<file path="config.mk">
export PLATFORM = ihp-sg13g2
export DESIGN_NAME = ahb_decode_mux
export DESIGN_NICKNAME = d
export VERILOG_FILES = /design/src/rtl/ahb_pkg.sv /design/src/rtl/ahb_default_slave.sv /design/src/rtl/ahb_decode_mux.sv
export SDC_FILE = /design/constraint.sdc
export NUM_CORES = 1
export LEC_CHECK = 0
export ABC_CLOCK_PERIOD_IN_PS = 1200
export BUFFER_PORTS_ARGS = -buffer_cell sg13g2_buf_4
export CORE_AREA = 20 20 83 86
export CTS_BUF_LIST = sg13g2_buf_2 sg13g2_buf_4 sg13g2_buf_8
export DETAILED_ROUTE_END_ITERATION = 12
export DIE_AREA = 0 0 103 106
export HOLD_SLACK_MARGIN = 0.02
export PLACE_DENSITY = 0.83
export SLEW_MARGIN = 40
export SYNTH_ARGS = -nofsm -noshare
export SYNTH_HDL_FRONTEND = slang
export SYNTH_SLANG_ARGS = --single-unit
</file>
<file path="constraint.sdc">
create_clock -name HCLK -period 1.2 [get_ports HCLK]
set_input_delay 0.18 -clock HCLK [delete_from_list [all_inputs] [get_ports HCLK]]
set_output_delay 0.18 -clock HCLK [all_outputs]
set_load 0.005 [all_outputs]
</file>
<file path="src/rtl/ahb_pkg.sv">
// Shared AHB-Lite encodings and default-slave state type.
package ahb_pkg;

  localparam logic [1:0] HTRANS_IDLE   = 2'b00;
  localparam logic [1:0] HTRANS_BUSY   = 2'b01;
  localparam logic [1:0] HTRANS_NONSEQ = 2'b10;
  localparam logic [1:0] HTRANS_SEQ    = 2'b11;

  localparam logic HRESP_OKAY  = 1'b0;
  localparam logic HRESP_ERROR = 1'b1;

  typedef enum logic [1:0] {
    DS_IDLE = 2'd0,
    DS_ERR1 = 2'd1,
    DS_ERR2 = 2'd2
  } ds_state_e;

  // NONSEQ and SEQ both carry HTRANS[1]=1
  function automatic logic trans_active(logic [1:0] t);
    return t[1];
  endfunction

endpackage

</file>
<file path="src/rtl/ahb_default_slave.sv">
// Default slave: two-cycle ERROR response for active transfers
// to unmapped space, zero-wait OKAY otherwise.
module ahb_default_slave
  import ahb_pkg::*;
(
  input  logic       HCLK,
  input  logic       HRESET,
  input  logic       HSEL,
  input  logic [1:0] HTRANS,
  input  logic       HREADY,
  output logic       HREADYOUT,
  output logic       HRESP
);

  ds_state_e state_q, state_d;
  logic      take;

  assign take = HSEL & HREADY & trans_active(HTRANS);

  always_ff @(posedge HCLK or posedge HRESET) begin
    if (HRESET) state_q <= DS_IDLE;
    else        state_q <= state_d;
  end

  always_comb begin
    state_d   = state_q;
    HREADYOUT = 1'b1;
    HRESP     = HRESP_OKAY;
    unique case (state_q)
      DS_IDLE: begin
        if (take) state_d = DS_ERR1;
      end
      DS_ERR1: begin
        HREADYOUT = 1'b0;
        HRESP     = HRESP_ERROR;
        state_d   = DS_ERR2;
      end
      DS_ERR2: begin
        HRESP   = HRESP_ERROR;
        state_d = take ? DS_ERR1 : DS_IDLE;
      end
      default: state_d = DS_IDLE;
    endcase
  end

endmodule

</file>
<file path="src/rtl/ahb_decode_mux.sv">
// AHB-Lite address decoder and response mux with default slave.
// Optional error counter port: AHB_DECODE_ERRCNT_EN.
module ahb_decode_mux
  import ahb_pkg::*;
#(
  parameter int NUM_SLAVES = 2,
  parameter int ADDR_W     = 32,
  parameter int DATA_W     = 32,
  parameter logic [NUM_SLAVES*ADDR_W-1:0] SLAVE_BASE =
    {32'h2000_0000, 32'h1000_0000},
  parameter logic [NUM_SLAVES*ADDR_W-1:0] SLAVE_MASK =
    {32'hF000_0000, 32'hF000_0000}
) (
  input  logic                         HCLK,
  input  logic                         HRESET,
  input  logic [ADDR_W-1:0]            HADDR,
  input  logic [1:0]                   HTRANS,
  output logic [NUM_SLAVES-1:0]        HSEL_S,
  output logic                         HSELDefault,
  input  logic [NUM_SLAVES*DATA_W-1:0] HRDATA_S,
  input  logic [NUM_SLAVES-1:0]        HREADYOUT_S,
  input  logic [NUM_SLAVES-1:0]        HRESP_S,
  output logic [DATA_W-1:0]            HRDATA,
  output logic                         HREADY,
  output logic                         HRESP
`ifdef AHB_DECODE_ERRCNT_EN
  ,
  output logic [15:0]                  err_count
`endif
);

  logic [NUM_SLAVES:0] sel_q;
  logic                ds_ready;
  logic                ds_resp;
  logic                found;

  // Lowest index wins on overlapping windows
  always_comb begin
    HSEL_S = '0;
    found  = 1'b0;
    for (int i = 0; i < NUM_SLAVES; i++) begin
      if (!found &&
          ((HADDR & SLAVE_MASK[i*ADDR_W +: ADDR_W]) ==
           SLAVE_BASE[i*ADDR_W +: ADDR_W])) begin
        HSEL_S[i] = 1'b1;
        found     = 1'b1;
      end
    end
    HSELDefault = ~found;
  end

  always_ff @(posedge HCLK or posedge HRESET) begin
    if (HRESET)      sel_q <= {1'b1, {NUM_SLAVES{1'b0}}};
    else if (HREADY) sel_q <= {HSELDefault, HSEL_S};
  end

  always_comb begin
    HRDATA = '0;
    HREADY = 1'b0;
    HRESP  = HRESP_OKAY;
    for (int i = 0; i < NUM_SLAVES; i++) begin
      if (sel_q[i]) begin
        HRDATA = HRDATA | HRDATA_S[i*DATA_W +: DATA_W];
        HREADY = HREADY | HREADYOUT_S[i];
        HRESP  = HRESP | HRESP_S[i];
      end
    end
    if (sel_q[NUM_SLAVES]) begin
      HREADY = HREADY | ds_ready;
      HRESP  = HRESP | ds_resp;
    end
  end

  ahb_default_slave u_default (
    .HCLK      (HCLK),
    .HRESET    (HRESET),
    .HSEL      (HSELDefault),
    .HTRANS    (HTRANS),
    .HREADY    (HREADY),
    .HREADYOUT (ds_ready),
    .HRESP     (ds_resp)
  );

`ifdef AHB_DECODE_ERRCNT_EN
  logic [15:0] err_q;
  logic        err_take;

  // HREADY is low in DS_ERR1, so this fires only from IDLE/ERR2
  assign err_take = HREADY & HSELDefault & trans_active(HTRANS);

  always_ff @(posedge HCLK or posedge HRESET) begin
    if (HRESET)
      err_q <= '0;
    else if (err_take && err_q != 16'hFFFF)
      err_q <= err_q + 16'd1;
  end

  assign err_count = err_q;
`endif

endmodule

</file>
==> qor.yml, run 1 <==
status: "completed"
grt_pass1_vias: 1127
core_area_sq_mm: 0.00377
synth.most_common_cell: "inv_1"
yosys_warnings: 1
worstSetupStartpointType: "register"
synth_area_leaders: "a22oi_1, dfrbpq_1, inv_1"
setup_violations: 0
r2r_setup_slack_ps: 410
yosysSeqAreaShare_pct: 22.9
grt_pass1_wl_um: 8740
multiInputGateArea_sq_um: 537
hp-start: "HTRANS[1]"
cts_buffers: 3
fin_area_sq_mm: 0.00271
synthTopCellsByCount: "inv_1, a22oi_1, buf_1, dfrbpq_1, o21ai_1"
drc: 0
die_area_sq_mm: 0.0109
grtUsagemetal2_pct: 17.7
synth-compound-area-share_pct: 37.1
rsz0062_at_grt: "false"
cts_tree: "done"
port_buffers: 111
required_ps: 1020
ys.flop_type: "dfrbpq_1"
clock_latency_ps: 150
worstHoldPathCells: 2
worstPathMaxFanout: 7
synthMuxAreaShare_pct: 3.40
tightest_slew_ps: 267
slew_viol_final: 0
end_kind: "output port"
tns_ps: 0
crit_arrival_ps: 910
holdPathEnd: "u_default.state_q[0]$_DFFE_PP0P_"
via_per_inst: 4.85
ff_latch_area_sq_um: 247
rr_worst_depth: 3
avgSynthCellArea_sq_um: 11.0
num_vias: 1042
swShare_pct: 31.8
synth_xor_area_share_pct: 2.72
synth_nets: 201
dpl.hpwl_um: 5510
relSlewSlack_pct: 89.4
clockBufferDepth: 2
ir_drop_v: 0.00454
syn_inst: 97
die_w_um: 103
yosysTopAreaCellShare_pct: 34.6
seqPwrFrac_pct: 26.4
fmax_mhz: 915
hp-class: "input pin to register"
grtUsagemetal4_pct: 0
period_minus_slack_ps: 1090
synth_cell_type_count: 14
powerDensity_mw_per_mm2: 458
ys_area_sq_mm: 0.00107
drv_fanout: 0
path_cells: "buf_1, buf_1, a22oi_1, inv_1, buf_4"
busiest_layer: "Metal2"
internal-power_uw: 846
area_delta_synth_final_pct: 153
initial_utilization_pct: 28.3
rows: 16
placed_area_sq_mm: 0.00267
total_power_mw: 1.24
synthSimpleGateAreaFrac_pct: 6.97
cp_common_cell: "buf_1"
fin_skew_ps: 1.49
taps: 0
final_hold_viol_count: 0
drt-wirelength-per-cell_um: 27.6
final_nets: 320
drt_first_pass_iters: 4
antenna_found_initial: 0
h-tree-depth: 1
synth_seq_cells: 5
routed_wl_um: 5930
place_congestion: 0.647
path_clk_slew_ps: 40
cts.sinks: 5
p_comb_share_pct: 65.5
switching_power_uw: 394
grt.overflow.total: 0
path_class: "register to output port"
fill_cells: 184
grt_util_metal3_pct: 13.2
maxCapViolCount: 0
slowest_delay_ps: 240
p_leak_nw: 99.2
synth_comb_area_leader: "compound AO/OA/AOI/OAI gates"
grt_use_total_pct: 7.58
ant_nets: 0
fin_crit_sh_pct: 91.1
cts_setup_buffers: 0
pwr-share-clk_pct: 8.1
syn_area_sq_mm: 0.00107
grt_max_degree: 9
rr_startpoint: "sel_q[0]$_DFFE_PP0P_"
ioPinCount: 141
slowest_stage: "dfrbpq_1"
r2r-end: "sel_q[1]$_DFFE_PP0P_"
synth_area_leader_cell: "a22oi_1"
drive_above_1_share_pct: 54.0
clock-root-buffer: "buf_2"
diodes: 0
dr.first_iter.drc_count: 35
die_h_um: 106
==> kinds of logic (layout without fill, tap and decap cells) <==
family                    Yosys count  after routing
muxes                               2              2
buffers and inverters              44            162
DFF                                 5              5
and+or+nand+nor                     7              7
xor gates and xnor gates            2              2
AOI/OAI and AO/OA                  37             37
==> stage by stage <==
stage | setup WS (ps) | util [%] | std cells | hold slack (ps)
floorplan | 452 | - | 97 | 259
global placement | 258 | 70.8 | 211 | 272
detailed placement | 238 | 70.8 | 211 | 274
CTS | 72.8 | 71.6 | 215 | 194
global route | 27.0 | 71.7 | 215 | 184
finish | 107 | 71.7 | 215 | 194
==> power groups by stage <==
stage               logic [mW]  registers [mW]  clock network [mW]
finish                   0.813           0.327               0.100
floorplan                0.317           0.313                   0
global placement         0.799           0.328                   0
CTS                      0.820           0.327               0.100
global route             0.886           0.334               0.107
detailed placement       0.817           0.330                   0
==> area by class of cell <==
type                            instances  share of cell area [%]
Clock inverter                          1                   0.201
Inverter                               36                    7.24
Timing Repair Buffer                  122                    62.6
Multi-Input combinational cell         48                    19.9
Clock buffer                            3                    1.01
Sequential cell                         5                    9.12
==> worst max-delay path: cells and delay by family, from the launching register on <==
family                 cells  cell delay, ps
buffers and inverters      4             420
flip-flops                 1             240
AO/OA/AOI/OAI              1              90
==> placed cells by master (no fill, tap or decap), drive strengths merged <==
cell type and count:
a22oi 34, nand2 1, or3 1, buf 125, inv 37, mux2 2, o21ai 3, xnor2 2
nor2b 1, dfrbpq 5, and2 1, nor4 2, and4 1
==> worst max-delay path by stage <==
stage | startpoint | to | cells past startpoint
CTS | sel_q[1]$_DFFE_PP0P_ | HRDATA[27] | 5
floorplan | sel_q[1]$_DFFE_PP0P_ | sel_q[0]$_DFFE_PP0P_ | 4
global route | sel_q[0]$_DFFE_PP0P_ | HRDATA[3] | 5
finish | sel_q[0]$_DFFE_PP0P_ | HRDATA[3] | 5
global placement | sel_q[1]$_DFFE_PP0P_ | HRDATA[30] | 5
detailed placement | sel_q[1]$_DFFE_PP0P_ | HRDATA[27] | 5
==> state kept, by name, indices dropped and copies added, names as in the netlist <==
register / count
sel_q: 3
u_default.state_q: 2
==> per-layer routing <==
| metal | wire (um) | part of all wire (%) | vias to the layer above |
|---|---|---|---|
| Metal1 | - | - | 568 |
| Metal4 | 49 | 0.83 | 0 |
| Metal5 | 0 | 0 | - |
| Metal2 | 2840 | 48 | 458 |
| Metal3 | 3040 | 51 | 16 |
==> timing repair <==
item                                   4_1_cts  5_1_grt
resized for setup                            0        1
hold buffers                                 0        0
endpoints found under the hold margin        0        0
setup endpoints to repair                    0        1
Power figures use the tool's default switching activity.
==> run 2: changes to the inputs <==
--- a/config.mk
+++ b/config.mk
@@ -7,12 +7,14 @@
 export LEC_CHECK = 0
 export ABC_CLOCK_PERIOD_IN_PS = 1200
 export BUFFER_PORTS_ARGS = -buffer_cell sg13g2_buf_4
-export CORE_AREA = 20 20 83 86
+export CELL_PAD_IN_SITES_DETAIL_PLACEMENT = 0
+export CELL_PAD_IN_SITES_GLOBAL_PLACEMENT = 1
+export CORE_MARGIN = 20
+export CORE_UTILIZATION = 16
 export CTS_BUF_LIST = sg13g2_buf_2 sg13g2_buf_4 sg13g2_buf_8
 export DETAILED_ROUTE_END_ITERATION = 12
-export DIE_AREA = 0 0 103 106
 export HOLD_SLACK_MARGIN = 0.02
-export PLACE_DENSITY = 0.83
+export PLACE_DENSITY_LB_ADDON = 0.1
 export SLEW_MARGIN = 40
 export SYNTH_ARGS = -nofsm -noshare
 export SYNTH_HDL_FRONTEND = slang
==> run 2 against run 1 <==
Compared with the run above:
- sequential share of layout area decreased by 0.16 points
- register-to-register slack got worse by 60 ps
- highest routed layer unchanged
- critical path type unchanged
- via count about the same
==> qor.yml, run 2 (synthesis gave the netlist of run 1 again) <==
status: "completed"
path_clk_slew_ps: 30  # about the same
r2r_setup_slack_ps: 350  # -60 ps
drt_first_pass_iters: 4  # unchanged
ir_drop_v: 0.00361  # -20%
fmax_mhz: 910  # -0.47%
ff_latch_area_sq_um: 245  # -0.74%
grt_use_total_pct: 5.19  # -2.4 points
top_regs: "sel_q: 3 flops, u_default.state_q: 2 flops"
worstPathMaxFanout: 6  # -1
required_ps: 1020  # about the same
place_congestion: 0.578  # -11%
grt_pass1_wl_um: 8290  # -5.1%
antenna_found_initial: 0  # unchanged
holdPathEnd: "u_default.state_q[0]$_DFFE_PP0P_"
maxCapViolCount: 0  # unchanged
slowest_delay_ps: 240  # about the same
num_vias: 1043  # +0.096%
crit_arrival_ps: 920  # about the same
wl_metal2_um: 2950  # +3.7%
pre_cts_slack_ps: 249  # +11.1 ps
fill_cells: 399  # +120%
taps: 0  # unchanged
r2r-end: "sel_q[0]$_DFFE_PP0P_"
die_h_um: 122  # +15%
via_per_inst: 4.83  # -0.37%
p_leak_nw: 238  # +140%
drive_above_1_share_pct: 54.6  # +0.68 points
period_minus_slack_ps: 1100  # +5.15 ps
rows: 20  # +4
die_w_um: 122  # +18%
core_area_sq_mm: 0.00613  # +63%
grt_pass1_vias: 1126  # -0.089%
total_power_mw: 1.28  # +3.2%
ctsHoldBuffers: 0  # unchanged
dpl.hpwl_um: 5470  # -0.85%
drc: 0  # unchanged
path_cells: "buf_2, buf_1, a22oi_1, inv_1, buf_4"
cts_buffers: 3  # unchanged
rr_worst_depth: 3  # unchanged
clockBufferDepth: 2  # unchanged
cts_tree: "done"
ant_nets: 0  # unchanged
crit_family: "buffers and inverters"
critPathLaunch: "sel_q[0]$_DFFE_PP0P_"
dr_wl_metal3_um: 2850  # -6.4%
ioPinCount: 141  # unchanged
hp-class: "input pin to register"
relSlewSlack_pct: 91.5  # +2.1 points
final_hold_viol_count: 0  # unchanged
tns_ps: 0  # unchanged
final_common_cell: "buf_4"
grt_max_degree: 9  # unchanged
clock-root-buffer: "buf_4"
fin_crit_sh_pct: 91.6  # +0.43 points
diodes: 0  # unchanged
multiInputGateArea_sq_um: 537  # unchanged
wl_metal4_um: 31  # -37%
setup_ws_ps: 101  # -5.15 ps
cts_setup_buffers: 0  # unchanged
path_class: "register to output port"
cts.sinks: 5  # unchanged
path_depth: 5  # unchanged
drt-wirelength-per-cell_um: 27.0  # -2.3%
powerDensity_mw_per_mm2: 468  # +2.1%
clock_latency_ps: 150  # about the same
slowest_stage: "dfrbpq_1"
port_buffers: 111  # unchanged
path_buf_inv: 4  # unchanged
final_nets: 321  # +0.31%
h-tree-depth: 1  # unchanged
area_delta_synth_final_pct: 156
worstHoldPathCells: 2  # unchanged
largest-register: "sel_q"
initial_utilization_pct: 17.4  # -11 points
rsz0062_at_grt: "false"
routed_wl_um: 5820  # -1.8%
hp-start: "HTRANS[1]"
setup_violations: 0  # unchanged
fin_skew_ps: 0.104  # -1.39 ps
post-route-util_pct: 44.6  # -27 points
largest_reg_flops: 3  # unchanged
worstSetupStartpointType: "register"
final_cell_mix: "buf_4, inv_1, a22oi_1"
cts_resized: 0  # unchanged
drv_fanout: 0  # unchanged
grt.overflow.total: 0  # unchanged
tightest_slew_ps: 214  # -52.8 ps
end_kind: "output port"
dr.first_iter.drc_count: 29  # -17%
slew_viol_final: 0  # unchanged
rr_startpoint: "sel_q[1]$_DFFE_PP0P_"
die_area_sq_mm: 0.0148  # +36%
run 2: changes by cell type in the layout (fill, tap and decap cells not counted), sizes merged:
cell and change:
buf +1
run 2: metal layers:
layer | global-route usage, % | up-vias | share of wire (%)
Metal2 | 12.7 | 468 | 51
Metal5 | 0 | - | 0
Metal1 | - | 571 | -
Metal3 | 8.52 | 4 | 49
Metal4 | 0 | 0 | 0.53
run 2: layout make-up:
type | count | share of cell area, %
Clock buffer | 3 | 1.59
Inverter | 36 | 7.17
Sequential cell | 5 | 8.96
Clock inverter | 1 | 0.199
Timing Repair Buffer | 123 | 62.4
Multi-Input combinational cell | 48 | 19.7
run 2: how the worst max path moves through the flow:
stage / to / slack, ps
floorplan: sel_q[0]$_DFFE_PP0P_ / 450
global placement: HRDATA[26] / 290
detailed placement: HRDATA[28] / 250
CTS: HRDATA[28] / 80
global route: HRDATA[28] / 7
finish: HRDATA[28] / 100
run 2: power by group:
group          switching, mW  internal (mW)
combinational          0.313          0.506
clock                 0.0405         0.0933
sequential            0.0324          0.295
run 2: through the flow:
stage	cells	area, sq um	hold slack (ps)
after CTS	216	2730	185
final	216	2730	187
after detailed placement	212	2680	278
after floorplan	97	1070	259
after global routing	216	2730	181
after global placement	212	2680	270
==> run 3: changes to the inputs <==
--- a/config.mk
+++ b/config.mk
@@ -5,12 +5,13 @@
 export SDC_FILE = /design/constraint.sdc
 export NUM_CORES = 1
 export LEC_CHECK = 0
+export ABC_AREA = 1
 export ABC_CLOCK_PERIOD_IN_PS = 1200
 export BUFFER_PORTS_ARGS = -buffer_cell sg13g2_buf_4
 export CELL_PAD_IN_SITES_DETAIL_PLACEMENT = 0
 export CELL_PAD_IN_SITES_GLOBAL_PLACEMENT = 1
 export CORE_MARGIN = 20
-export CORE_UTILIZATION = 16
+export CORE_UTILIZATION = 18
 export CTS_BUF_LIST = sg13g2_buf_2 sg13g2_buf_4 sg13g2_buf_8
 export DETAILED_ROUTE_END_ITERATION = 12
 export HOLD_SLACK_MARGIN = 0.02
==> run 3 against run 2 <==
Compared with the run above:
- sequential share of layout area is 0.65 points lower
- clock-buffer cell count stayed put
- critical path depth down 1
- first-iteration DRC count is 10% lower
- hold slack got worse by 9.8 ps
- largest power group unchanged
==> qor.yml, run 3 <==
status: "completed"
final_nets: 366  # +14%
area_delta_synth_final_pct: 129
final_common_cell: "buf_4"
die_h_um: 124  # +2.3%
synth_area_leaders: "nand2_1, o21ai_1, dfrbpq_1"
powerDensity_mw_per_mm2: 495  # +5.8%
cts_setup_buffers: 0  # unchanged
avgSynthCellArea_sq_um: 8.98  # -18%
cts_resized: 0  # unchanged
cts_tree: "done"
drt-wirelength-per-cell_um: 22.7  # -16%
synth_seq_cells: 5  # unchanged
grt_use_total_pct: 5.20  # +0.0088 points
worstPathMaxFanout: 8  # +2
path_class: "register to output port"
dpl.hpwl_um: 5430  # -0.74%
largest_reg_flops: 3  # unchanged
drt_first_pass_iters: 4  # unchanged
place_congestion: 0.574  # -0.66%
seqPwrFrac_pct: 23.5  # -2.1 points
slowest_stage: "dfrbpq_1"
maxCapViolCount: 0  # unchanged
clockBufferDepth: 2  # unchanged
diodes: 0  # unchanged
antenna_found_initial: 0  # unchanged
fin_crit_sh_pct: 87.8  # -3.7 points
period_minus_slack_ps: 1050  # -44.7 ps
swShare_pct: 34.1  # +3.9 points
routed_wl_um: 5930  # +1.9%
taps: 0  # unchanged
num_vias: 1105  # +5.9%
drv_fanout: 0  # unchanged
fin_skew_ps: 0.870  # +0.766 ps
grt_pass1_vias: 1140  # +1.2%
rr_startpoint: "sel_q[0]$_DFFE_PP0P_"
cts.sinks: 5  # unchanged
yosysSeqAreaShare_pct: 19.1  # -3.9 points
rows: 21  # +5.0%
cp-endpoint: "HRDATA[7]"
synth_cell_type_count: 14  # unchanged
drive_above_1_share_pct: 46.0  # -8.7 points
internal-power_uw: 961  # +7.6%
dr.first_iter.drc_count: 26  # -10%
ctsHoldBuffers: 0  # unchanged
port_buffers: 111  # unchanged
tns_ps: 0  # unchanged
slew_viol_final: 0  # unchanged
instances_no_fill: 261  # +21%
cts_buffers: 3  # unchanged
h-tree-depth: 1  # unchanged
slowest_delay_ps: 190  # -50 ps
final_cell_mix: "buf_4, inv_1, nand2_1"
largest-register: "sel_q"
end_kind: "output port"
hp-class: "input pin to register"
synth.most_common_cell: "nand2_1"
initial_utilization_pct: 19.3  # +1.8 points
yosysTopAreaCellShare_pct: 24.3  # -10 points
clock_latency_ps: 160  # about the same
grt.overflow.total: 0  # unchanged
final_hold_viol_count: 0  # unchanged
crit_arrival_ps: 870  # -50 ps
critPathLaunch: "sel_q[1]$_DFFE_PP0P_"
synth_area_leader_cell: "nand2_1"
syn_inst: 143  # +47%
grt_pass1_wl_um: 8690  # +4.8%
p_leak_nw: 258  # +8.3%
core_area_sq_mm: 0.00667  # +8.7%
p_comb_share_pct: 66.9  # +2.9 points
pwr-share-clk_pct: 9.7  # -0.8 points
path_clk_slew_ps: 30  # about the same
rr_worst_depth: 6  # +3
ant_nets: 0  # unchanged
r2r-end: "u_default.state_q[0]$_DFFE_PP0P_"
ir_drop_v: 0.00444  # +23%
worstSetupStartpointType: "register"
dp.cells: 257  # +21%
die_w_um: 124  # +2.3%
ioPinCount: 141  # unchanged
setup_violations: 0  # unchanged
drc: 0  # unchanged
synthTopCellsByCount: "nand2_1, inv_1, o21ai_1, dfrbpq_1"
die_area_sq_mm: 0.0155  # +4.6%
ys.flop_type: "dfrbpq_1"
syn_area_sq_mm: 0.00128  # +20%
via_per_inst: 4.23  # -12%
rsz0062_at_grt: "false"
required_ps: 1020  # about the same
fmax_mhz: 949  # +4.2%
top_regs: "sel_q: 3 flops, u_default.state_q: 2 flops"
clock-root-buffer: "buf_4"
grt_max_degree: 9  # unchanged
yosys_warnings: 1  # unchanged
relSlewSlack_pct: 92.9  # +1.5 points
switching_power_uw: 497  # +29%
synth_nets: 247  # +23%
tightest_slew_ps: 177  # -36.5 ps
r2r_setup_slack_ps: 470  # +120 ps
path_cells: "inv_1, buf_1, o21ai_1, buf_4"
## run 3: routing by layer
metal / up-vias / track usage [%] / routed length, um
Metal3: 2 / 7.69 / 2450
Metal5: - / 0 / 0
Metal4: 0 / 0 / 19
Metal1: 661 / - / -
Metal2: 442 / 13.9 / 3460
## run 3: worst min path at each step
stage                                            end                             start  depth (start not counted)  slack, ps
floorplan           u_default.state_q[0]$_DFFE_PP0P_  u_default.state_q[0]$_DFFE_PP0P_                          1        260
global placement    u_default.state_q[0]$_DFFE_PP0P_  u_default.state_q[0]$_DFFE_PP0P_                          1        270
detailed placement  u_default.state_q[0]$_DFFE_PP0P_  u_default.state_q[0]$_DFFE_PP0P_                          1        280
CTS                 u_default.state_q[0]$_DFFE_PP0P_                         HTRANS[1]                          3        180
global route        u_default.state_q[0]$_DFFE_PP0P_                         HTRANS[1]                          3        180
finish              u_default.state_q[0]$_DFFE_PP0P_                         HTRANS[1]                          3        180
## run 3: cell families after synthesis
logic type | share of synthesized area [%]
flops | 19.1
compound gates | 24.7
simple gates | 32.2
buf+inv | 24.0
## run 3: worst max-delay path, delay by kind of cell (launching register included)
kind	cells	cell delay [ps]
buffers and inverters	3	380
DFF	1	190
AOI/OAI and AO/OA	1	140
## run 3: metrics by stage
step | util [%] | hold slack [ps] | worst slack (ps) | instance area [sq um] | power (mW)
4_1_cts | 44.2 | 175 | 110 | 2940 | 1.49
3_3_place_gp | 43.4 | 273 | 302 | 2900 | 1.34
5_1_grt | 44.2 | 176 | 27.9 | 2940 | 1.59
6_report | 44.2 | 178 | 146 | 2940 | 1.46
3_5_place_dp | 43.4 | 275 | 294 | 2900 | 1.34
2_1_floorplan | - | 258 | 516 | 1280 | 0.717
## run 3: cell type report
| type | count | area [sq um] |
|---|---|---|
| inverters | 43 | 236 |
| clock buffers | 3 | 43.5 |
| flip-flops and latches | 5 | 245 |
| fillers | 446 | 3720 |
| repair buffers | 121 | 1680 |
| clock inverters | 1 | 5.44 |
| multi-input cells | 88 | 731 |
## run 3: power groups by stage
stage          Sequential (mW)  Clock [mW]  Combinational, mW
2_1_floorplan            0.329           0              0.388
3_3_place_gp             0.346           0              0.997
3_5_place_dp             0.348           0              0.994
4_1_cts                  0.346       0.146               1.00
5_1_grt                  0.351       0.153               1.08
6_report                 0.342       0.141              0.975
